$ cat config.mk
export PLATFORM = ihp-sg13g2
export DESIGN_NAME = pipeline_ctrl
export DESIGN_NICKNAME = d
export VERILOG_FILES = /design/src/rtl/pipeline_ctrl_pkg.sv /design/src/rtl/pipeline_ctrl_creg.sv /design/src/rtl/pipeline_ctrl.sv
export SDC_FILE = /design/constraint.sdc
export NUM_CORES = 1
export LEC_CHECK = 0
export ABC_AREA = 1
export BUFFER_PORTS_ARGS = -buffer_cell sg13g2_buf_2
export CAP_MARGIN = 5
export CORE_MARGIN = 17
export CORE_UTILIZATION = 44
export DETAILED_ROUTE_END_ITERATION = 10
export PLACE_DENSITY = 0.72
export SYNTH_ARGS = -nofsm -noshare
export SYNTH_HDL_FRONTEND = slang
export SYNTH_SLANG_ARGS = --single-unit
$ cat constraint.sdc
create_clock -name clk -period 3 [get_ports clk]
set_input_delay 0.45 -clock clk [delete_from_list [all_inputs] [get_ports clk]]
set_output_delay 0.45 -clock clk [all_outputs]
set_load 0.01 [all_outputs]
$ cat src/rtl/pipeline_ctrl_pkg.sv
// Shared encodings, bus widths and state types for the pipeline controller.
package pipeline_ctrl_pkg;

    localparam int unsigned WordAddrBus = 30;
    localparam int unsigned WordDataBus = 32;
    localparam int unsigned RegAddrBus  = 5;
    localparam int unsigned IsaExpBus   = 3;

    localparam logic [1:0] CTRL_OP_NOP  = 2'd0;
    localparam logic [1:0] CTRL_OP_WRCR = 2'd1;
    localparam logic [1:0] CTRL_OP_EXRT = 2'd2;

    localparam logic [IsaExpBus-1:0] ISA_EXP_NO_EXP     = 3'd0;
    localparam logic [IsaExpBus-1:0] ISA_EXP_EXT_INT    = 3'd1;
    localparam logic [IsaExpBus-1:0] ISA_EXP_UNDEF_INSN = 3'd2;
    localparam logic [IsaExpBus-1:0] ISA_EXP_OVERFLOW   = 3'd3;
    localparam logic [IsaExpBus-1:0] ISA_EXP_MISS_ALIGN = 3'd4;
    localparam logic [IsaExpBus-1:0] ISA_EXP_TRAP       = 3'd5;
    localparam logic [IsaExpBus-1:0] ISA_EXP_PRV_VIO    = 3'd6;

    localparam logic CPU_KERNEL_MODE = 1'b0;
    localparam logic CPU_USER_MODE   = 1'b1;

    localparam logic [RegAddrBus-1:0] CREG_ADDR_STATUS     = 5'd0;
    localparam logic [RegAddrBus-1:0] CREG_ADDR_PRE_STATUS = 5'd1;
    localparam logic [RegAddrBus-1:0] CREG_ADDR_INT_MASK   = 5'd2;
    localparam logic [RegAddrBus-1:0] CREG_ADDR_EXP_CODE   = 5'd3;
    localparam logic [RegAddrBus-1:0] CREG_ADDR_EXP_VECTOR = 5'd4;
    localparam logic [RegAddrBus-1:0] CREG_ADDR_EPC        = 5'd5;

    typedef enum logic {StRun, StDrain} ctrl_state_e;

    // Which source drives the control-register write port this cycle.
    typedef enum logic [1:0] {CregWrNone, CregWrExp, CregWrExrt, CregWrCr} creg_wr_e;

endpackage

$ cat src/rtl/pipeline_ctrl_creg.sv
// Control-register file: combinational read port, single write port whose
// source is exception entry, EXRT restore or a WRCR instruction.
module pipeline_ctrl_creg
    import pipeline_ctrl_pkg::*;
#(
    parameter int unsigned            IRQ_CH      = 8,
    parameter logic [WordAddrBus-1:0] EXP_VEC_RST = '0
) (
    input  logic                   clk,
    input  logic                   reset,
    input  creg_wr_e               wr_kind_i,
    input  logic [RegAddrBus-1:0]  wr_addr_i,
    input  logic [WordDataBus-1:0] wr_data_i,
    input  logic [WordAddrBus-1:0] exp_pc_i,
    input  logic [IsaExpBus-1:0]   exp_code_i,
    input  logic [RegAddrBus-1:0]  rd_addr_i,
    output logic [WordDataBus-1:0] rd_data_o,
    output logic                   exe_mode_o,
    output logic                   int_en_o,
    output logic [IRQ_CH-1:0]      int_mask_o,
    output logic [WordAddrBus-1:0] epc_o,
    output logic [WordAddrBus-1:0] exp_vector_o
);

    logic                   exe_mode_q, int_en_q, pre_exe_mode_q, pre_int_en_q;
    logic [IRQ_CH-1:0]      int_mask_q;
    logic [IsaExpBus-1:0]   exp_code_q;
    logic [WordAddrBus-1:0] epc_q, exp_vector_q;

    // Register update from the selected write source.
    always_ff @(posedge clk) begin
        if (reset) begin
            exe_mode_q     <= CPU_KERNEL_MODE;
            int_en_q       <= 1'b0;
            pre_exe_mode_q <= CPU_KERNEL_MODE;
            pre_int_en_q   <= 1'b0;
            int_mask_q     <= '1;
            exp_code_q     <= ISA_EXP_NO_EXP;
            epc_q          <= '0;
            exp_vector_q   <= EXP_VEC_RST;
        end else begin
            unique case (wr_kind_i)
                CregWrExp: begin
                    epc_q          <= exp_pc_i;
                    exp_code_q     <= exp_code_i;
                    pre_exe_mode_q <= exe_mode_q;
                    pre_int_en_q   <= int_en_q;
                    exe_mode_q     <= CPU_KERNEL_MODE;
                    int_en_q       <= 1'b0;
                end
                CregWrExrt: begin
                    exe_mode_q <= pre_exe_mode_q;
                    int_en_q   <= pre_int_en_q;
                end
                CregWrCr: begin
                    case (wr_addr_i)
                        CREG_ADDR_STATUS: begin
                            exe_mode_q <= wr_data_i[0];
                            int_en_q   <= wr_data_i[1];
                        end
                        CREG_ADDR_PRE_STATUS: begin
                            pre_exe_mode_q <= wr_data_i[0];
                            pre_int_en_q   <= wr_data_i[1];
                        end
                        CREG_ADDR_INT_MASK:   int_mask_q   <= wr_data_i[IRQ_CH-1:0];
                        CREG_ADDR_EXP_CODE:   exp_code_q   <= wr_data_i[IsaExpBus-1:0];
                        CREG_ADDR_EXP_VECTOR: exp_vector_q <= wr_data_i[WordDataBus-1:2];
                        CREG_ADDR_EPC:        epc_q        <= wr_data_i[WordDataBus-1:2];
                        default: ;
                    endcase
                end
                default: ;
            endcase
        end
    end

    // Combinational read mux; unmapped indices read zero.
    always_comb begin
        rd_data_o = '0;
        case (rd_addr_i)
            CREG_ADDR_STATUS:     rd_data_o = {30'b0, int_en_q, exe_mode_q};
            CREG_ADDR_PRE_STATUS: rd_data_o = {30'b0, pre_int_en_q, pre_exe_mode_q};
            CREG_ADDR_INT_MASK:   rd_data_o = WordDataBus'(int_mask_q);
            CREG_ADDR_EXP_CODE:   rd_data_o = WordDataBus'(exp_code_q);
            CREG_ADDR_EXP_VECTOR: rd_data_o = {exp_vector_q, 2'b00};
            CREG_ADDR_EPC:        rd_data_o = {epc_q, 2'b00};
            default:              rd_data_o = '0;
        endcase
    end

    assign exe_mode_o   = exe_mode_q;
    assign int_en_o     = int_en_q;
    assign int_mask_o   = int_mask_q;
    assign epc_o        = epc_q;
    assign exp_vector_o = exp_vector_q;

endmodule

$ cat src/rtl/pipeline_ctrl.sv
// Pipeline sequencer: per-stage stall/flush, PC redirect and control-register
// commit from the MEM stage, with a one-cycle drain after every redirect.
module pipeline_ctrl
    import pipeline_ctrl_pkg::*;
#(
    parameter int unsigned            IRQ_CH      = 8,
    parameter logic [WordAddrBus-1:0] EXP_VEC_RST = '0
) (
    input  logic                   clk,
    input  logic                   reset,
    input  logic [IRQ_CH-1:0]      irq,
    output logic                   int_detect,
    input  logic                   if_busy,
    input  logic                   mem_busy,
    input  logic                   ld_hazard,
    input  logic                   mem_en,
    input  logic [WordAddrBus-1:0] mem_pc,
    input  logic [1:0]             mem_ctrl_op,
    input  logic [RegAddrBus-1:0]  mem_dst_addr,
    input  logic [WordDataBus-1:0] mem_wr_val,
    input  logic [IsaExpBus-1:0]   mem_exp_code,
    input  logic [RegAddrBus-1:0]  creg_rd_addr,
    output logic [WordDataBus-1:0] creg_rd_data,
    output logic                   exe_mode,
    output logic                   if_stall,
    output logic                   id_stall,
    output logic                   ex_stall,
    output logic                   mem_stall,
    output logic                   if_flush,
    output logic                   id_flush,
    output logic                   ex_flush,
    output logic                   mem_flush,
    output logic [WordAddrBus-1:0] new_pc
);

    ctrl_state_e            state_q, state_d;
    creg_wr_e               wr_kind;
    logic                   int_en, busy;
    logic [IRQ_CH-1:0]      int_mask;
    logic [WordAddrBus-1:0] epc, exp_vector;
    logic [IsaExpBus-1:0]   exp_code_sel;

    pipeline_ctrl_creg #(
        .IRQ_CH      (IRQ_CH),
        .EXP_VEC_RST (EXP_VEC_RST)
    ) u_creg (
        .clk          (clk),
        .reset        (reset),
        .wr_kind_i    (wr_kind),
        .wr_addr_i    (mem_dst_addr),
        .wr_data_i    (mem_wr_val),
        .exp_pc_i     (mem_pc),
        .exp_code_i   (exp_code_sel),
        .rd_addr_i    (creg_rd_addr),
        .rd_data_o    (creg_rd_data),
        .exe_mode_o   (exe_mode),
        .int_en_o     (int_en),
        .int_mask_o   (int_mask),
        .epc_o        (epc),
        .exp_vector_o (exp_vector)
    );

    assign int_detect   = int_en & (|(irq & ~int_mask));
    assign busy         = if_busy | mem_busy;
    // An interrupt taken on an instruction overrides its own exception code.
    assign exp_code_sel = int_detect ? ISA_EXP_EXT_INT : mem_exp_code;

    // Priority decode of the MEM-stage event into stalls, flushes and redirect.
    always_comb begin
        {if_stall, id_stall, ex_stall, mem_stall} = 4'b0000;
        {if_flush, id_flush, ex_flush, mem_flush} = 4'b0000;
        new_pc  = '0;
        wr_kind = CregWrNone;
        state_d = state_q;
        if (!reset) begin
            unique case (state_q)
                StRun: begin
                    if (busy) begin
                        {if_stall, id_stall, ex_stall, mem_stall} = 4'b1111;
                    end else if (mem_en && ((mem_exp_code != ISA_EXP_NO_EXP) || int_detect)) begin
                        {if_flush, id_flush, ex_flush, mem_flush} = 4'b1111;
                        new_pc  = exp_vector;
                        wr_kind = CregWrExp;
                        state_d = StDrain;
                    end else if (mem_en && (mem_ctrl_op == CTRL_OP_EXRT)) begin
                        {if_flush, id_flush, ex_flush} = 3'b111;
                        new_pc  = epc;
                        wr_kind = CregWrExrt;
                        state_d = StDrain;
                    end else if (mem_en && (mem_ctrl_op == CTRL_OP_WRCR)) begin
                        {if_flush, id_flush, ex_flush} = 3'b111;
                        new_pc  = mem_pc + 30'd1;
                        wr_kind = CregWrCr;
                        state_d = StDrain;
                    end else if (ld_hazard) begin
                        {if_stall, id_stall} = 2'b11;
                        ex_flush = 1'b1;
                    end
                end
                StDrain: begin
                    // The flushed MEM slot and hazard flag carry nothing valid here.
                    if (busy) begin
                        {if_stall, id_stall, ex_stall, mem_stall} = 4'b1111;
                    end else begin
                        state_d = StRun;
                    end
                end
                default: state_d = StRun;
            endcase
        end
    end

    // Sequencer state register.
    always_ff @(posedge clk) begin
        if (reset) begin
            state_q <= StRun;
        end else begin
            state_q <= state_d;
        end
    end

endmodule
==> results.py, run 1 <==
metrics = {
    "global_route": {
        "antenna_found_initial": 0,
        "overflow": 0,
        "grt_usage_pct": 10.2,
        "grt_start_max_net_pins": 17,
        "grt_pass1_wl_um": 37300,
        "grt_pass1_vias": 5751,
    },
    "timing": {
        "drv_fanout": 1,
        "whs_ns": 0.298,
        "rsz0062_at_grt": "yes",
        "maxSlewHeadroom_pct": 79.3,
        "drv_slew": 0,
        "min_period_ns": 2.90,
        "setup_violations": 0,
        "period_share_pct": 96.7,
        "fin_tns_setup_ns": 0,
        "finalHoldViolations": 0,
        "fmax_ghz": 0.345,
        "worstMarginPinSlew_ns": 0.519,
        "clock_skew_ns": 0.00962,
    },
    "yosys": {
        "synthXorXnorAreaFrac_pct": 0.315,
        "synth_top_area_share_pct": 40.4,
        "synth_warnings": 1,
        "yosysUniqueCellTypes": 23,
        "synth-simple-area-share_pct": 20.1,
        "synth.area.top_cells": "dfrbpq_1, a21oi_1, o21ai_1, nand2_1, inv_1",
        "ys_ff_latch": 76,
        "synthCells": 728,
        "synth-compound-area-share_pct": 29.7,
        "synth_comb_area_leader": "compound AO/OA/AOI/OAI gates",
        "synth_top_area_cell": "dfrbpq_1",
        "synth_mux_area_share_pct": 0,
        "seq_area_frac_synth_pct": 40.4,
        "synthesis.area_um2": 9220,
        "synth_area_per_cell_um2": 12.7,
    },
    "worst_setup_path": {
        "worstPathMaxFanout": 4,
        "cp-end-kind": "output port",
        "required_ns": 2.55,
        "cp_cell_sequence": "buf_16 > nand2_2 > nor3_2 > nand4_1 > nor3_2 > nand4_1 > nor3_2 > nand4_1 > nor3_2 > nand3_1 > buf_4 > nor3_2 > inv_1 > nand2b_1 > nand3_1 > a21oi_2 > buf_2",
        "cp_top_family": "simple AND/OR/NAND/NOR gates",
        "critical_path_arrival_ns": 2.45,
        "worstSetupPathType": "input port to output port",
        "crit_buf_inv": 4,
        "slowest_delay_ns": 0.19,
        "cpMostUsedCell": "nor3_2",
        "cp_slowest_cell": "nand4_1",
        "critPathLaunchType": "input port",
    },
    "drt": {
        "drc": 0,
        "metal4_length_um": 944,
        "firstDrtPassIters": 5,
        "dr_wl_metal3_um": 10800,
        "ant_nets": 0,
        "viasPerCell": 5.69,
        "wl_per_cell_um": 24.1,
        "metal2_length_um": 12900,
        "routed_wl_um": 24700,
        "dr_total_vias": 5845,
        "drtIter0Drc": 348,
    },
    "pwr": {
        "power.density_nw_per_um2": 222,
        "leakage_nw": 540,
        "ir_drop_mv": 6.43,
    },
    "place": {
        "io_buffer_count": 162,
        "hpwlAfterDp_um": 20200,
        "gp_congestion": 0.518,
    },
    "job": {
        "cap_violations": 0,
    },
    "finish": {
        "layout_common_cells": "buf_2, a21oi_1, o21ai_1, inv_1, buf_1",
        "layout-drive-gt1-share_pct": 19.0,
        "final_nets": 1116,
        "diodes": 0,
        "syn_to_final_growth_pct": 34.1,
        "layout_commonest_cell": "buf_2",
    },
    "floorplanning": {
        "dieArea_um2": 32000,
        "start_util_pct": 45.8,
        "coreArea_um2": 20100,
        "tap_cells": 0,
        "fp.dieH_um": 179,
        "rows": 37,
        "die_w_um": 179,
        "ios": 163,
    },
    "outcome": {
        "status": "finished, violations left",
        "violations": "fanout limit",
    },
    "clock_tree": {
        "clock-sinks": 76,
        "cts_tree": "built",
        "insertion_delay_ns": 0.30,
        "htree_levels": 4,
        "clockRootBuffer": "buf_8",
        "cts_buffers": 17,
        "hold_buffers": 0,
        "clockBufferDepth": 2,
        "clk_pin_slew_ns": 0.03,
    },
    "min_path": {
        "min_path_type": "register to register",
    },
}
[per-stage QoR]
| stage | worst slack, ns | instance area (um2) | util (%) | total power [W] | cells |
|---|---|---|---|---|---|
| after CTS | 0.0315 | 12200 | 60.7 | 0.00276 | 1016 |
| after floorplan | 0.390 | 9760 | - | 0.00150 | 803 |
| after detailed placement | 0.0441 | 11400 | 56.8 | 0.00160 | 995 |
| after global routing | -0.106 | 12400 | 61.4 | 0.00283 | 1027 |
| final | 0.0992 | 12400 | 61.4 | 0.00275 | 1027 |
| after global placement | 0.109 | 11400 | 56.8 | 0.00160 | 995 |
[cell type report]
| cell class | count | area [um2] |
|---|---|---|
| fillers | 1180 | 7780 |
| inverters | 88 | 486 |
| flip-flops and latches | 76 | 3720 |
| tie cells | 76 | 552 |
| clock buffers | 17 | 749 |
| clock inverters | 4 | 21.8 |
| repair buffers | 255 | 2210 |
| multi-input cells | 511 | 4620 |
[sequential cells by signal, indices dropped and copies added (netlist names)]
name	cells
state_q	1
u_creg.epc_o	30
u_creg.exe_mode_o	1
u_creg.exp_code_q	3
u_creg.exp_vector_o	30
u_creg.int_en_o	1
u_creg.int_mask_o	8
u_creg.pre_exe_mode_q	1
u_creg.pre_int_en_q	1
[power breakdown]
| part | switching [W] | internal [W] |
|---|---|---|
| logic | 0.000125 | 0.0000815 |
| registers | 0.00000953 | 0.00138 |
| clock network | 0.000349 | 0.000801 |
[logic make-up after synthesis]
| group | count (synthesis) |
|---|---|
| AOI/OAI and AO/OA | 288 |
| xor gates and xnor gates | 2 |
| buffers and inverters | 140 |
| DFF | 76 |
| other | 1 |
| and+or+nand+nor | 221 |
[per-layer routing]
layer | part of all wire, % | vias to the layer above | global-route usage [%]
Metal5 | 0.053 | - | 0
Metal4 | 3.8 | 2 | 0
Metal3 | 44 | 162 | 16.3
Metal2 | 52 | 2611 | 25.5
Metal1 | - | 3070 | -
[cells in the mapped netlist]
master	number
nor2b_1	18
o21ai_1	114
buf_4	1
a221oi_1	18
a21oi_2	1
buf_1	51
nor3_2	5
nor3_1	8
nand2_1	77
tiehi	1
dfrbpq_1	76
nand2_2	3
nor2_1	43
nand3_1	42
nand3b_1	2
nor2_2	1
inv_1	87
a21oi_1	143
xnor2_1	2
nand4_1	10
nand2b_1	12
inv_2	1
a22oi_1	12
[worst register-to-register path, stage delays in order, from the launching register on]
cell and delay (ns):
dfrbpq_1 0.19, inv_1 0.06, a22oi_1 0.09, nand4_1 0.16
nand2_1 0.10, inv_1 0.05, nor2_1 0.10, nand2_1 0.07
nand2_1 0.06, inv_1 0.10, nor2_1 0.07, inv_1 0.05
nor2_1 0.18, buf_2 0.19, buf_1 0.16, buf_1 0.14
buf_1 0.18, nor2b_1 0.07, a21oi_1 0.08, a21oi_1 0.09
[final timing paths]
check,to,depth (start not counted),startpoint,slack [ns]
setup / recovery,new_pc[28],17,mem_pc[0],0.1
hold / removal,u_creg.exp_vector_o[3],2,u_creg.exp_vector_o[3],0.30
setup reg to reg,u_creg.epc_o[24],19,u_creg.int_mask_o[1],0.72
hold reg to reg,u_creg.exp_vector_o[3],2,u_creg.exp_vector_o[3],0.30
[timing repair]
item,in CTS,in global routing
endpoints found under the setup margin,0,6
setup buffers,0,11
gates resized for setup,0,5
No activity file was read; power rests on OpenSTA's default activity.
==> run 2, diff against run 1 <==
--- a/config.mk
+++ b/config.mk
@@ -9,9 +9,9 @@
 export BUFFER_PORTS_ARGS = -buffer_cell sg13g2_buf_2
 export CAP_MARGIN = 5
 export CORE_MARGIN = 17
-export CORE_UTILIZATION = 44
+export CORE_UTILIZATION = 54
 export DETAILED_ROUTE_END_ITERATION = 10
-export PLACE_DENSITY = 0.72
+export PLACE_DENSITY = 0.85
 export SYNTH_ARGS = -nofsm -noshare
 export SYNTH_HDL_FRONTEND = slang
 export SYNTH_SLANG_ARGS = --single-unit
==> results.py, run 2 (synthesized netlist as in run 1, its figures left out) <==
metrics = {
    "finish": {
        "syn_to_final_growth_pct": 30.6,
        "layout-drive-gt1-share_pct": 19.5,
        "layout_common_cells": "buf_2, a21oi_1, o21ai_1, inv_1, buf_1",
        "fin_util_pct": 72.0,
        "diodes": 0,
        "final_nets": 1114,
        "layout_commonest_cell": "buf_2",
    },
    "timing": {
        "maxSlewHeadroom_pct": 78.6,
        "period_share_pct": 95.5,
        "drv_fanout": 1,
        "rsz0062_at_grt": "yes",
        "worstMarginPinSlew_ns": 0.537,
        "drv_slew": 0,
        "setup_violations": 0,
        "clock_skew_ns": 0.00408,
        "min_period_ns": 2.87,
        "fmax_ghz": 0.349,
        "finalHoldViolations": 0,
        "fin_tns_setup_ns": 0,
    },
    "drt": {
        "metal2_length_um": 12100,
        "firstDrtPassIters": 5,
        "dr_wl_metal3_um": 10800,
        "ant_nets": 0,
        "drc": 0,
        "routed_wl_um": 24100,
        "wl_per_cell_um": 23.5,
        "viasPerCell": 5.79,
        "dr_total_vias": 5931,
        "metal4_length_um": 1210,
        "drtIter0Drc": 427,
    },
    "worst_setup_path": {
        "cpMostUsedCell": "nor3_2",
        "critical_path_arrival_ns": 2.42,
        "worstSetupPathType": "input port to output port",
        "required_ns": 2.55,
        "cp_top_family": "simple AND/OR/NAND/NOR gates",
        "r2r_cells": 18,
        "worstPathMaxFanout": 4,
        "critPathLaunchType": "input port",
        "cp_slowest_cell": "nand4_1",
        "worstSetupPathDepth": 17,
        "cp_cell_sequence": "buf_16 > nand2_2 > nor3_2 > nand4_1 > buf_2 > nor3_2 > nand4_1 > nor3_2 > nand4_1 > nor3_2 > nand3_1 > buf_4 > nor2_2 > a21oi_2 > nand3b_1 > a21oi_1 > buf_2",
        "crit_buf_inv": 4,
        "cp-end-kind": "output port",
        "slowest_delay_ns": 0.17,
    },
    "clock_tree": {
        "htree_levels": 4,
        "cts_buffers": 17,
        "insertion_delay_ns": 0.33,
        "clk_pin_slew_ns": 0.03,
        "clock-sinks": 76,
        "clockBufferDepth": 2,
        "clockRootBuffer": "buf_4",
        "cts_tree": "built",
        "hold_buffers": 0,
    },
    "pwr": {
        "ir_drop_mv": 3.37,
        "power.density_nw_per_um2": 189,
        "leakage_nw": 351,
    },
    "global_route": {
        "grt_start_max_net_pins": 17,
        "grt_pass1_wl_um": 36500,
        "antenna_found_initial": 0,
        "grt_usage_pct": 11.7,
        "grt_pass1_vias": 5801,
        "overflow": 0,
    },
    "floorplanning": {
        "coreArea_um2": 16700,
        "start_util_pct": 55.1,
        "rows": 34,
        "tap_cells": 0,
        "dieArea_um2": 27100,
        "fp.dieH_um": 165,
        "ios": 163,
        "die_w_um": 165,
    },
    "job": {
        "cap_violations": 0,
    },
    "min_path": {
        "worstHoldPathCells": 2,
        "min_path_type": "input port to register",
    },
    "place": {
        "io_buffer_count": 162,
        "hpwlAfterDp_um": 19400,
        "gp_congestion": 0.559,
    },
    "outcome": {
        "violations": "fanout limit",
        "status": "finished, violations left",
    },
}
run 2: cell types whose count changed in the layout (fill, tap and decap cells not counted), moves of 2 or more:
| cell | delta |
|---|---|
| buf_1 | -4 |
| buf_16 | -16 |
| buf_4 | +2 |
| buf_8 | +17 |
run 2: metrics by stage:
stage | setup slack [ns] | cell area, um2 | power, W | cells | hold slack, ns
after floorplan | 0.390 | 9760 | 0.00150 | 803 | 0.267
after global placement | 0.113 | 11400 | 0.00159 | 991 | 0.290
after detailed placement | 0.0302 | 11400 | 0.00160 | 991 | 0.289
after CTS | 0.0203 | 11800 | 0.00228 | 1012 | 0.282
after global routing | -0.0599 | 12000 | 0.00236 | 1025 | 0.274
final | 0.134 | 12000 | 0.00228 | 1025 | 0.291
run 2: routing by layer:
layer   up-vias  part of all wire, %  global-route usage, %
Metal2     2645                   50                   29.3
Metal1     3069                    -                      -
Metal4        7                  5.0                  0.204
Metal3      210                   45                   18.7
Metal5        -                 0.14                      0
run 2: path summary, 6_finish.rpt:
| path | slack [ns] | to | start |
|---|---|---|---|
| worst max-delay path | 0.13 | new_pc[26] | mem_pc[0] |
| worst min-delay path | 0.29 | u_creg.exp_code_q[2] | reset |
| worst max register to register | 0.67 | u_creg.epc_o[23] | u_creg.int_mask_o[6] |
| worst min register to register | 0.30 | u_creg.exp_code_q[0] | u_creg.exp_code_q[0] |
run 2: worst register-to-register path, stage by stage (launching register included):
cell      delay [ns]
dfrbpq_1        0.19
inv_1           0.07
a22oi_1         0.09
nand4_1         0.15
nand2_1         0.12
inv_1           0.06
nor2_1          0.11
nand2_1         0.10
nand2_1         0.06
inv_1           0.09
nor2_1          0.07
inv_1           0.05
nor2_1          0.21
buf_1           0.22
buf_1           0.20
buf_1           0.20
nor2b_1         0.06
a21oi_1         0.07
a21oi_1         0.08
run 2: layout make-up:
cell class | instances | area [um2]
Clock inverter | 4 | 21.8
Timing Repair Buffer | 253 | 2230
Fill cell | 881 | 4670
Inverter | 88 | 492
Sequential cell | 76 | 3720
Clock buffer | 17 | 392
Tie cell | 76 | 552
Multi-Input combinational cell | 511 | 4630
run 2: where the power goes:
group / internal (W) / switching [W] / total (W)
sequential: 0.00138 / 0.00000976 / 0.00139
combinational: 0.0000835 / 0.000125 / 0.000209
clock: 0.000406 / 0.000279 / 0.000685
total: 0.00187 / 0.000414 / 0.00228
run 2: timing repair:
item                                   in CTS  in global routing
endpoints found under the hold margin       0                  0
setup endpoints to repair                   0                  6
setup buffers                               0                 13
gates resized for setup                     0                 11
==> run 3, diff against run 2 <==
--- a/config.mk
+++ b/config.mk
@@ -5,13 +5,13 @@
 export SDC_FILE = /design/constraint.sdc
 export NUM_CORES = 1
 export LEC_CHECK = 0
-export ABC_AREA = 1
+export ABC_AREA = 0
 export BUFFER_PORTS_ARGS = -buffer_cell sg13g2_buf_2
 export CAP_MARGIN = 5
 export CORE_MARGIN = 17
-export CORE_UTILIZATION = 54
+export CORE_UTILIZATION = 56
 export DETAILED_ROUTE_END_ITERATION = 10
-export PLACE_DENSITY = 0.85
+export PLACE_DENSITY = 0.86
 export SYNTH_ARGS = -nofsm -noshare
 export SYNTH_HDL_FRONTEND = slang
 export SYNTH_SLANG_ARGS = --single-unit
==> results.py, run 3 <==
metrics = {
    "pwr": {
        "ir_drop_mv": 2.94,
        "power.density_nw_per_um2": 183,
        "leakage_nw": 394,
    },
    "clock_tree": {
        "postCtsSetupRepairBufs": 0,
        "clk_pin_slew_ns": 0.03,
        "insertion_delay_ns": 0.33,
        "htree_levels": 4,
        "cts_resized": 0,
        "hold_buffers": 0,
        "cts_buffers": 17,
        "clockBufferDepth": 2,
        "clock-sinks": 76,
        "clockRootBuffer": "buf_4",
        "cts_tree": "built",
    },
    "worst_setup_path": {
        "slowest_delay_ns": 0.24,
        "cp-end-kind": "output port",
        "critical_path_arrival_ns": 1.95,
        "worstPathMaxFanout": 8,
        "cp_slowest_cell": "and2_1",
        "cp_top_family": "simple AND/OR/NAND/NOR gates",
        "required_ns": 2.55,
        "crit_buf_inv": 3,
        "critPathLaunchType": "register",
        "cp_cell_sequence": "nand2b_1 > nand4_1 > o21ai_1 > and2_1 > buf_1 > buf_1 > nand4_1 > nand2b_1 > buf_2",
        "worstSetupPathType": "register to output port",
    },
    "place": {
        "hpwlAfterDp_um": 20900,
        "dp_slack_ns": 0.660,
        "io_buffer_count": 162,
        "gp_congestion": 0.565,
    },
    "global_route": {
        "antenna_found_initial": 0,
        "grt_pass1_vias": 6017,
        "grt_pass1_wl_um": 40500,
        "grt_start_max_net_pins": 17,
        "overflow": 0,
        "grt_usage_pct": 12.1,
    },
    "floorplanning": {
        "dieArea_um2": 29100,
        "coreArea_um2": 18000,
        "rows": 35,
        "fp.dieH_um": 170,
        "die_w_um": 170,
        "start_util_pct": 58.0,
        "ios": 163,
        "tap_cells": 0,
    },
    "yosys": {
        "synth_flop_cell": "dfrbpq_1",
        "synth_top_area_share_pct": 35.7,
        "ys_ff_latch": 76,
        "synthesis.area_um2": 10400,
        "synth_area_per_cell_um2": 14.0,
        "synth-compound-area-share_pct": 24.4,
        "synth.area.top_cells": "dfrbpq_1, a21oi_1, o21ai_1, nand2_1, a22oi_1",
        "seq_area_frac_synth_pct": 35.7,
        "yosysUniqueCellTypes": 33,
        "synth_top_area_cell": "dfrbpq_1",
        "synth_comb_area_leader": "simple AND/OR/NAND/NOR gates",
        "synthXorXnorAreaFrac_pct": 4.04,
        "synthCells": 746,
        "synth_mux_area_share_pct": 1.08,
        "synth_warnings": 1,
        "synth.most_common_cell": "a21oi_1",
        "synthTopCellsByCount": "a21oi_1, o21ai_1, dfrbpq_1",
        "synth-simple-area-share_pct": 25.1,
    },
    "timing": {
        "clock_skew_ns": 0.00431,
        "fin_tns_setup_ns": 0,
        "min_period_ns": 2.40,
        "drv_fanout": 1,
        "finalHoldViolations": 0,
        "period_share_pct": 79.9,
        "worstMarginPinSlew_ns": 0.393,
        "rsz0062_at_grt": "no",
        "setup_violations": 0,
        "drv_slew": 0,
        "fmax_ghz": 0.417,
        "maxSlewHeadroom_pct": 84.3,
        "setup_slack_ns": 0.602,
    },
    "outcome": {
        "status": "finished, violations left",
        "violations": "fanout limit",
    },
    "drt": {
        "wl_per_cell_um": 25.9,
        "firstDrtPassIters": 4,
        "ant_nets": 0,
        "metal4_length_um": 1200,
        "drtIter0Drc": 422,
        "routed_wl_um": 26100,
        "drc": 0,
        "dr_total_vias": 6168,
        "metal2_length_um": 13700,
        "maxUsedRoutingLayer": "Metal5",
        "viasPerCell": 6.11,
        "dr_wl_metal3_um": 11200,
    },
    "min_path": {
        "min_path_type": "input port to register",
    },
    "finish": {
        "syn_to_final_growth_pct": 19.7,
        "layout-drive-gt1-share_pct": 18.1,
        "final_nets": 1099,
        "layout_commonest_cell": "buf_2",
        "layout_common_cells": "buf_2, a21oi_1, o21ai_1, buf_1",
        "diodes": 0,
    },
    "job": {
        "cap_violations": 0,
    },
}
-- run 3: stage by stage --
step / std cells / cell area, um2 / power, W / hold slack, ns / util [%]
global route: 1010 / 12500 / 0.00235 / 0.280 / 69.5
global placement: 989 / 12100 / 0.00160 / 0.294 / 67.2
finish: 1010 / 12500 / 0.00228 / 0.301 / 69.5
detailed placement: 989 / 12100 / 0.00160 / 0.300 / 67.2
floorplan: 821 / 11000 / 0.00151 / 0.273 / -
CTS: 1010 / 12500 / 0.00228 / 0.288 / 69.5
-- run 3: final cells by class --
cell class	instances	area, um2
multi-input combinational	586	5690
fill	951	5490
inverter	6	32.7
tie	76	552
timing repair buffer	245	2070
clock buffer	17	392
clock inverter	4	21.8
sequential	76	3720
-- run 3: per-layer routing --
metal / vias to the layer above / global-route usage [%]
Metal5: - / 0
Metal4: 3 / 0.172
Metal3: 203 / 18.4
Metal2: 2835 / 31.2
Metal1: 3127 / -
-- run 3: kinds of logic (layout without fill, tap and decap cells) --
logic type,after synthesis,after routing
flip-flops,76,76
buffers and inverters,83,272
AND/OR/NAND/NOR,285,285
XOR/XNOR,29,29
AO/OA/AOI/OAI,268,268
other,1,76
multiplexers,4,4
-- run 3: tightest hold or removal path: stages --
cell     delay [ns]
buf_2          0.07
nand2_1        0.03
a21oi_1        0.05
-- run 3: report_power, final --
group / internal [W] / total (W) / switching (W)
combinational: 0.0000861 / 0.000212 / 0.000126
sequential: 0.00137 / 0.00138 / 0.00000846
clock: 0.000405 / 0.000685 / 0.000279
total: 0.00187 / 0.00228 / 0.000414
-- run 3: path summary, 6_finish.rpt --
| check | startpoint | to | slack [ns] | cells past startpoint |
|---|---|---|---|---|
| setup / recovery | u_creg.int_mask_o[5] | id_stall | 0.60 | 9 |
| setup reg to reg | u_creg.int_mask_o[5] | u_creg.epc_o[16] | 0.94 | 11 |
| hold reg to reg | u_creg.exp_code_q[2] | u_creg.exp_code_q[2] | 0.31 | 2 |
| hold / removal | mem_wr_val[14] | u_creg.exp_vector_o[12] | 0.30 | 3 |
